$ cat src/rtl/wb_write_arbiter.sv
// Writeback arbiter: merges ALU results and queued load results into one registered regfile write per cycle.
// Latency: ALU result 1 cycle, load result 2 cycles minimum (push, then pop into the output registers).
// Backpressure: ld_ready_po low only when the load queue is full; alu_ready_po low whenever a load pops instead.
// Optional macro WB_X0_FILTER_EN: results targeting x0 are consumed without asserting we_po.
module wb_write_arbiter #(
    parameter int DATA_W   = 32,
    parameter int ADDR_W   = 5,
    parameter int LQ_DEPTH = 4
) (
    input  logic                          clk_pi,
    input  logic                          reset_pi,
    input  logic                          alu_valid_pi,
    input  logic [ADDR_W-1:0]             alu_rd_pi,
    input  logic [DATA_W-1:0]             alu_data_pi,
    output logic                          alu_ready_po,
    input  logic                          ld_valid_pi,
    input  logic [ADDR_W-1:0]             ld_rd_pi,
    input  logic [DATA_W-1:0]             ld_data_pi,
    output logic                          ld_ready_po,
    output logic                          we_po,
    output logic [ADDR_W-1:0]             destReg_po,
    output logic [DATA_W-1:0]             writeData_po,
    output logic [$clog2(LQ_DEPTH):0]     lq_count_po
);

    localparam int PW = $clog2(LQ_DEPTH);
    localparam int CW = PW + 1;
    localparam int EW = ADDR_W + DATA_W;

    // Load queue storage: {rd, data} per entry
    logic [EW-1:0]     lq_mem_q [LQ_DEPTH];
    logic [PW-1:0]     rd_ptr_q, rd_ptr_d;
    logic [PW-1:0]     wr_ptr_q, wr_ptr_d;
    logic [CW-1:0]     cnt_q, cnt_d;

    // Registered regfile write port
    logic              we_q, we_d;
    logic [ADDR_W-1:0] dest_q, dest_d;
    logic [DATA_W-1:0] data_q, data_d;

    logic              lq_empty, lq_full;
    logic              pop, push, alu_take;
    logic [EW-1:0]     head;
    logic              sel_vld, issue;
    logic [ADDR_W-1:0] sel_rd;
    logic [DATA_W-1:0] sel_data;

    // Select between queue head and ALU, and compute next state for pointers and outputs
    always_comb begin
        lq_empty = (cnt_q == '0);
        lq_full  = (cnt_q == CW'(LQ_DEPTH));
        // A load drains when the ALU is idle, or forcibly when the queue is full
        pop      = !lq_empty && (lq_full || !alu_valid_pi);
        alu_take = alu_valid_pi && !pop;
        // Ready comes only from the registered count, so a pop never frees a slot for the same edge
        push     = ld_valid_pi && !lq_full;

        head     = lq_mem_q[rd_ptr_q];
        sel_vld  = pop || alu_take;
        sel_rd   = pop ? head[EW-1:DATA_W] : alu_rd_pi;
        sel_data = pop ? head[DATA_W-1:0]  : alu_data_pi;

`ifdef WB_X0_FILTER_EN
        // x0 results are consumed but never written
        issue    = sel_vld && (sel_rd != '0);
`else
        issue    = sel_vld;
`endif

        we_d     = issue;
        dest_d   = issue ? sel_rd   : dest_q;
        data_d   = issue ? sel_data : data_q;

        rd_ptr_d = pop  ? rd_ptr_q + 1'b1 : rd_ptr_q;
        wr_ptr_d = push ? wr_ptr_q + 1'b1 : wr_ptr_q;
        cnt_d    = cnt_q + {{PW{1'b0}}, push} - {{PW{1'b0}}, pop};
    end

    // Control state and output registers, cleared by synchronous reset
    always_ff @(posedge clk_pi) begin
        if (reset_pi) begin
            we_q     <= 1'b0;
            dest_q   <= '0;
            data_q   <= '0;
            rd_ptr_q <= '0;
            wr_ptr_q <= '0;
            cnt_q    <= '0;
        end else begin
            we_q     <= we_d;
            dest_q   <= dest_d;
            data_q   <= data_d;
            rd_ptr_q <= rd_ptr_d;
            wr_ptr_q <= wr_ptr_d;
            cnt_q    <= cnt_d;
        end
    end

    // Queue payload; stale contents are harmless because the count gates every read
    always_ff @(posedge clk_pi) begin
        if (push && !reset_pi) begin
            lq_mem_q[wr_ptr_q] <= {ld_rd_pi, ld_data_pi};
        end
    end

    assign alu_ready_po = !pop;
    assign ld_ready_po  = !lq_full;
    assign we_po        = we_q;
    assign destReg_po   = dest_q;
    assign writeData_po = data_q;
    assign lq_count_po  = cnt_q;

endmodule

$ cat config.mk
export PLATFORM = ihp-sg13g2
export DESIGN_NAME = wb_write_arbiter
export DESIGN_NICKNAME = d
export VERILOG_FILES = /design/src/rtl/wb_write_arbiter.sv
export SDC_FILE = /design/constraint.sdc
export NUM_CORES = 1
export LEC_CHECK = 0
export ABC_AREA = 0
export BUFFER_PORTS_ARGS = -buffer_cell sg13g2_buf_4
export CAP_MARGIN = 10
export CORE_MARGIN = 22
export CORE_UTILIZATION = 36
export DETAILED_ROUTE_END_ITERATION = 10
export SYNTH_ARGS = -nofsm -noshare
export SYNTH_HDL_FRONTEND = slang
export SYNTH_SLANG_ARGS = --single-unit
$ cat constraint.sdc
create_clock -name clk_pi -period 1.4 [get_ports clk_pi]
set_clock_uncertainty 0.1 [all_clocks]
set_input_delay 0.07 -clock clk_pi [delete_from_list [all_inputs] [get_ports clk_pi]]
set_output_delay 0.07 -clock clk_pi [all_outputs]
set_load 0.02 [all_outputs]
==> results of run 1 <==
-- worst max-delay path, stage by stage, from the launching register on --
cell      delay (ps)
dfrbpq_1         190
buf_1            110
o21ai_1          150
and2_2           190
inv_1             50
buf_4             80
-- cell families (layout without fill, tap and decap cells) --
group / count (synthesis) / in the layout / synth area share [%]
compound gates: 54 / 54 / 3.66
xor+xnor: 4 / 4 / 0.363
buf+inv: 49 / 335 / 4.94
flops: 195 / 195 / 59.8
mux: 187 / 187 / 25.9
other cells: 1 / 195 / 0.0454
simple gates: 107 / 107 / 5.35
-- final cells by class --
| type | instances | area share, % |
|---|---|---|
| Timing Repair Buffer | 278 | 17.2 |
| Inverter | 5 | 0.124 |
| Tie cell | 195 | 6.45 |
| Clock inverter | 3 | 0.0745 |
| Multi-Input combinational cell | 352 | 25.7 |
| Sequential cell | 195 | 43.6 |
| Clock buffer | 49 | 6.86 |
-- per-layer routing --
layer	vias up	GRT usage (%)
Metal1	3133	-
Metal2	2510	15.4
Metal5	-	0
Metal3	23	10.4
Metal4	0	0
-- state kept, by name (all words and copies together), names as in the netlist, named ones only --
name	flops
destReg_po	5
lq_count_po	3
lq_mem_q	148
rd_ptr_q	2
we_po	1
wr_ptr_q	2
writeData_po	32
-- stage by stage --
step | setup TNS (ps) | hold slack [ps]
after CTS | 0 | 111
after global routing | -23.5 | 112
after global placement | 0 | 129
after floorplan | 0 | 63.5
after detailed placement | 0 | 130
final | 0 | 138
-- path summary, 6_finish.rpt --
| kind | start | end | cells past startpoint |
|---|---|---|---|
| setup / recovery | lq_count_po[1]$_SDFF_PP0_ | alu_ready_po | 5 |
| hold / removal | alu_data_pi[6] | writeData_po[6]$_SDFFE_PP0P_ | 4 |
| setup reg to reg | lq_count_po[0]$_SDFF_PP0_ | writeData_po[20]$_SDFFE_PP0P_ | 6 |
| hold reg to reg | lq_mem_q[3][20]$_DFFE_PP_ | lq_mem_q[3][20]$_DFFE_PP_ | 1 |
-- placed cells by master, fill, tap and decap left out, drive strengths merged, types with 8 or more instances in the layout --
cell type / instances
nor2: 10
dlygate4sd3: 82
a22oi: 36
nand2: 70
mux4: 37
buf: 245
mux2: 150
inv: 8
tiehi: 195
dfrbpq: 195
-- power groups by stage --
stage | logic, µW | registers (µW) | clock network [µW]
detailed placement | 2270 | 9860 | 0
global route | 2630 | 9900 | 5400
global placement | 2250 | 9850 | 0
floorplan | 1570 | 9770 | 0
finish | 2410 | 9790 | 5110
CTS | 2440 | 9800 | 5180
-- repair_timing --
| item | CTS | global route |
|---|---|---|
| resized for setup | 0 | 6 |
| setup buffers | 0 | 2 |
| endpoints found under the setup margin | 0 | 20 |
| hold buffers | 82 | 0 |
| endpoints found under the hold margin | 194 | 0 |
==> results by group, run 1 <==
Synthesis
  • Avg Cell Area, Syn: around 27 µm²
  • Summed instance area of the synthesized netlist: between 15000 and 20000 µm²
  • Instance count of the mapped netlist: just under 600
  • Seq cells post-synth: around 200
  • Most instantiated library cell after synthesis: dfrbpq_1
  • Synth area leader: dfrbpq_1
  • Sequential cell area fraction in the yosys report: about 60%
  • Yosys synthesis warning count: 1
  • Post-synthesis cell type count: 31
  • Synth top area share: 59.8%
  • Main area contributors after synthesis: dfrbpq_1 (60%), mux2_1 (17%), mux4_1 (8.8%)
  • Most instantiated cells after synthesis: dfrbpq_1 (195), mux2_1 (150), nand2_1 (70)
  • Ys flop type: dfrbpq_1

STA
  • Setup repair after global routing missed its margin: true
  • Actual slew at the worst max-slew pin: 222 ps
  • Fin. max-slew vios: 0
  • Fmax: roughly 0.76 GHz
  • Final cycle utilization of the critical path: approximately 94%
  • Worst slew slack as a fraction of its limit: approximately nine tenths
  • Number of endpoints failing setup at the final stage: 0
  • Number of max-fanout violations in the final report: 1
  • Setup ws final: approximately 80 ps
  • Final hold violations: 0
  • Shortest period the worst path allows: approximately 1300 ps

Global routing
  • Pin count of the biggest net entering global routing: 17
  • Vias in the first global route: 6368
  • Antenna violations before repair: 0
  • Total GRT Usage: about 6.3%
  • Overall overflow remaining after global route: 0
  • Wire length of the first global-routing pass: around 46 mm

Routing
  • Metal2 wire length: approximately 17 mm
  • First-pass iteration count of the detailed router: 4
  • Total length of routed Metal4 wires: roughly 120 µm
  • Number of antenna-violating nets in the routed design: 0
  • Total length of routed wires: 30.2 mm
  • Routed length on Metal3: about 13 mm
  • DRC violations left: 0
  • Highest routed metal layer: Metal4
  • Routed length per instance: 28.1 µm
  • Number of vias after detailed routing: 5666
  • Number of design-rule violations left by the first detailed-router iteration: approximately 230
  • Via-per-instance ratio: between 5 and 6

Power
  • Internal power contribution: roughly 14000 µW
  • Power per Cell Area: about 790 nW/µm²
  • Power share of the combinational group: 13.9%
  • Switching pwr: between 3000 and 4000 µW
  • Overall power consumption: about 17000 µW
  • Worst IR drop on VDD: approximately 25 mV
  • Share of total power consumed by net switching: approximately 18%
  • Proportion of power drawn by the clock network: approximately 30%
  • Sequential power share: 56.5%
  • Static leakage: 1.54 µW

Worst setup path
  • Largest driver fanout on the critical path: 4
  • Critical Path Source Type: register
  • Required time reported for the critical path endpoint: approximately 1200 ps
  • Signal arrival time at the worst endpoint: 1150 ps
  • Worst Path Class, Setup: reg2out
  • R2R setup slack: roughly 100 ps
  • CP endpoint kind: output port

Layout
  • Multi-input combinational cell area: ~5600 µm²
  • Sequential cell area: 9550 µm²
  • Count of filler cells inserted in the layout: between 2000 and 2500
  • Post-layout nets: approximately 1200
  • Post-layout instance count excluding filler cells: approximately 1100
  • Layout area overhead: 37.2%
  • Non-Filler Cell Area, Final: about 22000 µm²
  • Fraction of final layout cells with drive strength greater than 1: between 10% and 20%
  • Antenna diode count: 0
  • Utilization after layout: 50.2%

Run status
  • Status: finished, violations left
  • Failing checks: max-fanout violations

CTS
  • TritonCTS clock tree: built
  • Number of clock sinks seen by CTS: 195
  • Number of buffers inserted during clock tree synthesis: slightly below 50
  • Clk Latency, worst-skew pair: 370 ps
  • Clock slew seen by the registers of the worst setup and hold paths: 30 ps
  • H-tree levels: 5
  • Longest Clk Path Bufs: 3
  • Root buf cell: buf_8

Place
  • Cell area reported after detailed placement: 19000 µm²
  • Number of port buffers: 120
  • Post-detail-place hpwl: ~23 mm
  • Dpl ws: between 70 and 80 ps
  • RePlAce Congestion: roughly 0.53
  • DP Cell Count: 941

Floorplanning
  • Site Rows: 55
  • Die outline area: about 65000 µm²
  • Tap cell instance count: 0
  • Core Footprint: 43700 µm²
  • Width of the chip: between 200 and 300 µm
  • Die height: between 200 and 300 µm
  • I/O pins: between 100 and 150
  • Initial Util: 36.6%

Job
  • Max-cap violations: 0

Min path
  • Hold crit path type: in2reg
Power figures use the tool's default switching activity.
==> inputs of run 2 (changes only) <==
PLACE_DENSITY_LB_ADDON = 0.05   (was not set)
==> run 2 against run 1 <==
  * The flow still finishes with violations (max-fanout violations)
  * Via count shrank 0.53%
  * Final cell count shrank 0.56%
  * Die area is the same
  * Fmax grew 0.45%
  * Count of clock-buffer cells in the layout is the same
  * Core utilization grew 0.14 points
==> results by group, run 2 (same netlist as run 1, synthesis figures left out) <==
Place
  • RePlAce Congestion: 0.547 (was 0.533)
  • Cell area reported after detailed placement: 19100 µm² (was 19000 µm²)
  • Dpl ws: 47.4 ps (was 71.6 ps)
  • Post-detail-place hpwl: 23.4 mm (was 22.8 mm)
  • Number of port buffers: 120 (unchanged)

Layout
  • Utilization after layout: 50.3% (was 50.2%)
  • Max FFs per register: 148 (unchanged)
  • Layout area overhead: 37.6% (was 37.2%)
  • Fraction of final layout cells with drive strength greater than 1: 19.9% (was 19.7%)
  • Post-layout nets: 1148 (was 1154)
  • Non-Filler Cell Area, Final: 22000 µm² (was 21900 µm²)
  • Largest Register: lq_mem_q (unchanged)
  • Antenna diode count: 0 (unchanged)
  • Leading cell types in the layout, fill and taps excluded: tiehi (195), dfrbpq_1 (194), mux2_1 (150) (was dfrbpq_1 (195), tiehi (195), mux2_1 (150))
  • Leading cell type in the layout, fill and taps excluded: tiehi

Power
  • Static leakage: 1.54 µW (about the same)
  • Switching pwr: 3040 µW (was 3030 µW)
  • Power per Cell Area: 788 nW/µm² (was 790 nW/µm²)
  • Power share of the combinational group: 14.1% (was 13.9%)
  • Proportion of power drawn by the clock network: 29.5% (about the same)
  • Share of total power consumed by net switching: 17.5% (about the same)
  • Worst IR drop on VDD: 4.78 mV (was 25.2 mV)
  • Internal power contribution: 14300 µW (about the same)
  • Sequential power share: 56.5% (about the same)

Run status
  • Failing checks: max-fanout violations (unchanged)
  • Status: finished, violations left (unchanged)

Routing
  • Number of design-rule violations left by the first detailed-router iteration: 166 (was 228)
  • Routed length on Metal3: 14.1 mm (was 13.5 mm)
  • Number of vias after detailed routing: 5636 (was 5666)
  • Total length of routed wires: 30.8 mm (was 30.2 mm)
  • Via-per-instance ratio: 5.26 (about the same)
  • Metal2 wire length: 16.6 mm (about the same)
  • DRC violations left: 0 (unchanged)
  • Number of antenna-violating nets in the routed design: 0 (unchanged)
  • Routed length per instance: 28.8 µm (was 28.1 µm)
  • Total length of routed Metal4 wires: 177 µm (was 119 µm)
  • First-pass iteration count of the detailed router: 4 (unchanged)

STA
  • Number of max-fanout violations in the final report: 1 (unchanged)
  • Final cycle utilization of the critical path: 93.9% (was 94.3%)
  • Setup repair after global routing missed its margin: false (was true)
  • Shortest period the worst path allows: 1310 ps (was 1320 ps)
  • Worst slew slack as a fraction of its limit: 90.9% (was 91.2%)
  • Setup_tns: 0 ps (unchanged)
  • Number of endpoints failing setup at the final stage: 0 (unchanged)
  • Fin. max-slew vios: 0 (unchanged)
  • Setup ws final: 85.6 ps (was 79.7 ps)
  • Final hold violations: 0 (unchanged)
  • Fmax: 0.761 GHz (was 0.757 GHz)
  • Actual slew at the worst max-slew pin: 229 ps (was 222 ps)

Global routing
  • Antenna violations before repair: 0 (unchanged)
  • Vias in the first global route: 6437 (was 6368)
  • Total GRT Usage: 6.46% (was 6.32%)
  • Wire length of the first global-routing pass: 47.6 mm (was 46.4 mm)
  • Pin count of the biggest net entering global routing: 17 (unchanged)
  • Overall overflow remaining after global route: 0 (unchanged)

Floorplanning
  • I/O pins: 121 (unchanged)
  • Site Rows: 55 (unchanged)
  • Die outline area: 64900 µm² (unchanged)
  • Width of the chip: 255 µm (unchanged)
  • Die height: 255 µm (unchanged)
  • Core Footprint: 43700 µm² (unchanged)
  • Tap cell instance count: 0 (unchanged)
  • Initial Util: 36.6% (unchanged)

Worst setup path
  • Largest driver fanout on the critical path: 7 (was 4)
  • Critical Path Source Type: input pin (was register)
  • Signal arrival time at the worst endpoint: 1470 ps (was 1150 ps)
  • Worst Path Class, Setup: in2reg (was reg2out)
  • Launching element of the worst setup path: reset_pi (was lq_count_po[1]$_SDFF_PP0_)
  • Worst flop-to-flop path startpoint: lq_count_po[1]$_SDFF_PP0_ (was lq_count_po[0]$_SDFF_PP0_)
  • Cell Chain, Critical Path: dlygate4sd3_1 -> buf_4 -> buf_1 -> nand2b_1 -> a21oi_2 -> buf_8 -> nand2_1 -> dlygate4sd3_1 -> nand2_1 (was buf_1 -> o21ai_1 -> and2_2 -> inv_1 -> buf_4)
  • Family with the most delay on the worst path: buffers and inverters (unchanged)
  • CP endpoint kind: register (was output port)
  • Required time reported for the critical path endpoint: 1550 ps (was 1230 ps)
  • CP max stage cell: dlygate4sd3_1 (was dfrbpq_1)
  • Number of buffers and inverters on the critical path: 5 (was 3)
  • Delay of the slowest critical-path stage: 380 ps (was 190 ps)

CTS
  • TritonCTS clock tree: built (unchanged)
  • Setup Buffers After CTS: 0 (unchanged)
  • Clk Latency, worst-skew pair: 370 ps (about the same)
  • Number of clock sinks seen by CTS: 195 (unchanged)
  • H-tree levels: 5 (unchanged)
  • Root buf cell: buf_8 (unchanged)
  • Longest Clk Path Bufs: 3 (unchanged)
  • Number of buffers inserted during clock tree synthesis: 49 (unchanged)
  • Clock slew seen by the registers of the worst setup and hold paths: 30 ps (about the same)

Min path
  • Hold crit path type: in2reg (unchanged)
  • Critical hold path startpoint: alu_data_pi[24] (was alu_data_pi[6])

Job
  • Max-cap violations: 0 (unchanged)
run 2: changes by cell type in the layout (fill, tap and decap cells not counted):
cell	delta
buf_4	+2
buf_2	-9
dfrbpq_1	-1
dfrbpq_2	+1
dlygate4sd3_1	-1
buf_8	+7
buf_1	-5
run 2: per-stage QoR:
| stage | total power (µW) | cells | hold WS [ps] |
|---|---|---|---|
| after global routing | 18000 | 1071 | 106 |
| after global placement | 12100 | 938 | 130 |
| after CTS | 17500 | 1071 | 105 |
| final | 17300 | 1071 | 137 |
| after detailed placement | 12200 | 938 | 129 |
| after floorplan | 11300 | 791 | 63.5 |
run 2: worst register-to-register path, stage by stage, from the launching register on:
cell and delay (ps):
dfrbpq_2 210, nor2_2 50, a21oi_2 140, and3_1 210
buf_2 110, buf_2 170, mux2_1 190
run 2: routing by layer:
metal	GRT usage, %	share of wire, %
Metal2	15.5	54
Metal3	10.8	46
Metal4	0	0.57
Metal5	0	0
run 2: power groups by stage:
stage	clock network (µW)	logic [µW]	registers (µW)
finish	5110	2440	9790
global route	5470	2650	9890
CTS	5210	2480	9800
detailed placement	0	2310	9870
global placement	0	2300	9820
floorplan	0	1570	9770
run 2: repair_timing:
action | in CTS | in global routing
endpoints found under the setup margin | 0 | 75
endpoints found under the hold margin | 195 | 0
gates resized for setup | 0 | 7
hold buffers | 81 | 0
run 2: path summary, 6_finish.rpt:
| path | endpoint | slack (ps) | cells after the start |
|---|---|---|---|
| setup reg to reg | lq_mem_q[1][11]$_DFFE_PP_ | 100 | 6 |
| hold reg to reg | lq_mem_q[1][14]$_DFFE_PP_ | 220 | 1 |
| hold / removal | writeData_po[24]$_SDFFE_PP0P_ | 140 | 4 |
| setup / recovery | destReg_po[2]$_SDFFE_PP0P_ | 90 | 9 |
run 2: cell type report:
cell class              count  area [µm²]
inverters                   5        27.2
repair buffers            272        3840
clock buffers              49        1500
multi-input cells         352        5630
clock inverters             3        16.3
tie cells                 195        1420
flip-flops and latches    195        9550
fillers                  2384       21700
==> inputs of run 3 (changes only) <==
GPL_TIMING_DRIVEN = 0   (was not set)
==> run 3 against run 2 <==
  * The flow still finishes with violations (max-fanout violations)
  * Die area is the same
  * Count of clock-buffer cells in the layout is the same
  * Combinational power grew 8.6%
  * Worst setup slack lost 27 ps
  * Wire length grew 9.8%
  * Register-to-register slack lost 40 ps
  * Core utilization grew 2.2 points
  * Global-route usage grew 0.64 points
  * First-iteration DRC count shrank 33%
  * Critical path type is now reg2reg
==> results by group, run 3 (same netlist as run 1, synthesis figures left out) <==
Run status
  • Status: finished, violations left (unchanged)
  • Failing checks: max-fanout violations (unchanged)

Layout
  • Post-layout instance count excluding filler cells: 1094 (was 1071)
  • Leading cell types in the layout, fill and taps excluded: tiehi (195), dfrbpq_1 (192), mux2_1 (150) (was tiehi (195), dfrbpq_1 (194), mux2_1 (150))
  • Antenna diode count: 0 (unchanged)
  • Post-layout nets: 1171 (was 1148)
  • Leading cell type in the layout, fill and taps excluded: tiehi (unchanged)
  • Fraction of final layout cells with drive strength greater than 1: 22.5% (was 19.9%)
  • Largest Register: lq_mem_q (unchanged)
  • Layout area overhead: 43.6% (was 37.6%)
  • Max FFs per register: 148 (unchanged)

Global routing
  • Overall overflow remaining after global route: 0 (unchanged)
  • GRT busiest layer: Metal2 (unchanged)
  • Metal4 GRT Util: 0% (unchanged)
  • Metal3 capacity usage during global routing: 12.1% (was 10.8%)
  • Vias in the first global route: 6736 (was 6437)
  • Pin count of the biggest net entering global routing: 17 (unchanged)
  • Grt Metal2 use: 16.8% (was 15.5%)
  • Antenna violations before repair: 0 (unchanged)
  • Total GRT Usage: 7.10% (was 6.46%)
  • Wire length of the first global-routing pass: 51.4 mm (was 47.6 mm)

CTS
  • Number of clock sinks seen by CTS: 195 (unchanged)
  • Longest Clk Path Bufs: 3 (unchanged)
  • H-tree levels: 5 (unchanged)
  • Clock slew seen by the registers of the worst setup and hold paths: 30 ps (about the same)
  • Root buf cell: buf_8 (unchanged)
  • Clk Latency, worst-skew pair: 370 ps (about the same)
  • TritonCTS clock tree: built (unchanged)
  • Number of buffers inserted during clock tree synthesis: 49 (unchanged)

STA
  • Fmax: 0.745 GHz (was 0.761 GHz)
  • Final hold violations: 0 (unchanged)
  • Number of endpoints failing setup at the final stage: 0 (unchanged)
  • Worst slew slack as a fraction of its limit: 93.0% (was 90.9%)
  • Shortest period the worst path allows: 1340 ps (was 1310 ps)
  • Number of max-fanout violations in the final report: 1 (unchanged)
  • Hold Worst Slack: 16.4 ps (was 137 ps)
  • Final cycle utilization of the critical path: 95.8% (was 93.9%)
  • Actual slew at the worst max-slew pin: 176 ps (was 229 ps)
  • Setup repair after global routing missed its margin: true (was false)
  • Fin. max-slew vios: 0 (unchanged)
  • Setup_tns: 0 ps (unchanged)

Floorplanning
  • Die height: 255 µm (unchanged)
  • I/O pins: 121 (unchanged)
  • Die outline area: 64900 µm² (unchanged)
  • Site Rows: 55 (unchanged)
  • Initial Util: 36.6% (unchanged)
  • Tap cell instance count: 0 (unchanged)
  • Core Footprint: 43700 µm² (unchanged)
  • Width of the chip: 255 µm (unchanged)

Worst setup path
  • Critical Path Source Type: register (was input pin)
  • R2R setup slack: 60 ps (was 100 ps)
  • Signal arrival time at the worst endpoint: 1500 ps (was 1470 ps)
  • Number of cells on the worst reg-to-reg path: 9 (was 6)
  • Largest driver fanout on the critical path: 8 (was 7)
  • Family with the most delay on the worst path: buffers and inverters (unchanged)
  • CP max stage cell: or3_1 (was dlygate4sd3_1)
  • Worst Path Class, Setup: reg2reg (was in2reg)
  • Worst flop-to-flop path startpoint: lq_count_po[1]$_SDFF_PP0_ (unchanged)
  • Number of buffers and inverters on the critical path: 5 (unchanged)
  • R2R Path End: writeData_po[8]$_SDFFE_PP0P_ (was lq_mem_q[1][11]$_DFFE_PP_)
  • Most numerous cell on the critical path: buf_8
  • Delay of the slowest critical-path stage: 200 ps (was 380 ps)
  • Required time reported for the critical path endpoint: 1550 ps (about the same)
  • Cell Chain, Critical Path: buf_4 -> buf_4 -> or3_1 -> and3_1 -> buf_8 -> buf_8 -> buf_8 -> a22oi_1 -> nand2_1 (was dlygate4sd3_1 -> buf_4 -> buf_1 -> nand2b_1 -> a21oi_2 -> buf_8 -> nand2_1 -> dlygate4sd3_1 -> nand2_1)
  • CP endpoint kind: register (unchanged)

Place
  • RePlAce Congestion: 0.542 (was 0.547)
  • Number of port buffers: 119 (was 120)
  • DP Cell Count: 947 (was 938)
  • Post-detail-place hpwl: 25.5 mm (was 23.4 mm)

Power
  • Static leakage: 1.51 µW (was 1.54 µW)
  • Power per Cell Area: 765 nW/µm² (was 788 nW/µm²)
  • Worst IR drop on VDD: 11.1 mV (was 4.78 mV)

Min path
  • Hold path depth: 5 (was 4)
  • Critical hold path startpoint: reset_pi (was alu_data_pi[24])
  • Endpoint with the worst hold slack: lq_mem_q[0][2]$_DFFE_PP_ (was writeData_po[24]$_SDFFE_PP0P_)
  • Hold crit path type: in2reg (unchanged)

Routing
  • Total length of routed wires: 33.8 mm (was 30.8 mm)
  • Routed length per instance: 30.9 µm (was 28.8 µm)
  • Via-per-instance ratio: 5.41 (was 5.26)
  • First-pass iteration count of the detailed router: 4 (unchanged)
  • DRC violations left: 0 (unchanged)
  • Number of antenna-violating nets in the routed design: 0 (unchanged)
  • Number of design-rule violations left by the first detailed-router iteration: 111 (was 166)
  • Number of vias after detailed routing: 5915 (was 5636)

Job
  • Max-cap violations: 0 (unchanged)
## run 3: cell types whose count changed in the layout (fill, tap and decap cells not counted), moves of 2 or more
cell	delta
buf_8	+34
buf_2	-12
buf_1	-7
buf_16	+6
buf_4	+2
dfrbpq_1	-2
dfrbpq_2	+2
## run 3: power by group
group	switching [µW]	total (µW)	internal, µW
combinational	934	2650	1710
clock	1710	5110	3400
sequential	465	9790	9330
## run 3: layer usage
metal / routed length (µm) / up-vias / share of wire (%)
Metal5: 11 / - / 0.033
Metal4: 57 / 4 / 0.17
Metal1: - / 3181 / -
Metal2: 18000 / 2706 / 53
Metal3: 15800 / 24 / 47
## run 3: worst reg2reg max path, stage delays in order, from the launching register on
cell	delay, ps
dfrbpq_2	190
buf_4	80
buf_4	90
or3_1	210
and3_1	120
buf_8	100
buf_8	90
buf_8	90
a22oi_1	90
nand2_1	70
## run 3: stage by stage
stage                     area, µm²  power (µW)  utilization [%]  worst slack [ps]
after floorplan               17400       11300                -               154
after global placement        19100       12100             43.7             -14.8
after detailed placement      19400       12200             44.3              -720
after CTS                     22800       17700             52.1              5.81
after global routing          22900       18200             52.5             -11.5
final                         22900       17500             52.5              58.3
## run 3: layout make-up
cell class                      count  area (µm²)
Clock inverter                      3        16.3
Fill cell                        2273       20800
Inverter                            5        29.0
Multi-Input combinational cell    352        5640
Buffer                             42         811
Clock buffer                       49        1500
Timing Repair Buffer              253        3970
Tie cell                          195        1420
Sequential cell                   195        9560
## run 3: repair_timing
action / CTS / global route
pin swaps: 5 / 15
setup buffers: 9 / 7
gates resized for setup: 83 / 24
endpoints found under the setup margin: 176 / 124
gates cloned: 0 / 0
endpoints found under the hold margin: 191 / 0
hold buffers: 83 / 0
## run 3: worst max-delay path by stage
stage                                   start                             to  slack, ps  cells after the start
global placement                     reset_pi  writeData_po[16]$_SDFFE_PP0P_        -10                      7
CTS                                  reset_pi  writeData_po[16]$_SDFFE_PP0P_          6                     11
floorplan           lq_count_po[0]$_SDFF_PP0_      lq_mem_q[1][17]$_DFFE_PP_        150                      7
detailed placement  lq_count_po[0]$_SDFF_PP0_      lq_mem_q[1][24]$_DFFE_PP_       -720                      9
finish              lq_count_po[1]$_SDFF_PP0_   writeData_po[8]$_SDFFE_PP0P_         60                      9
global route        lq_count_po[1]$_SDFF_PP0_   writeData_po[3]$_SDFFE_PP0P_        -10                      9
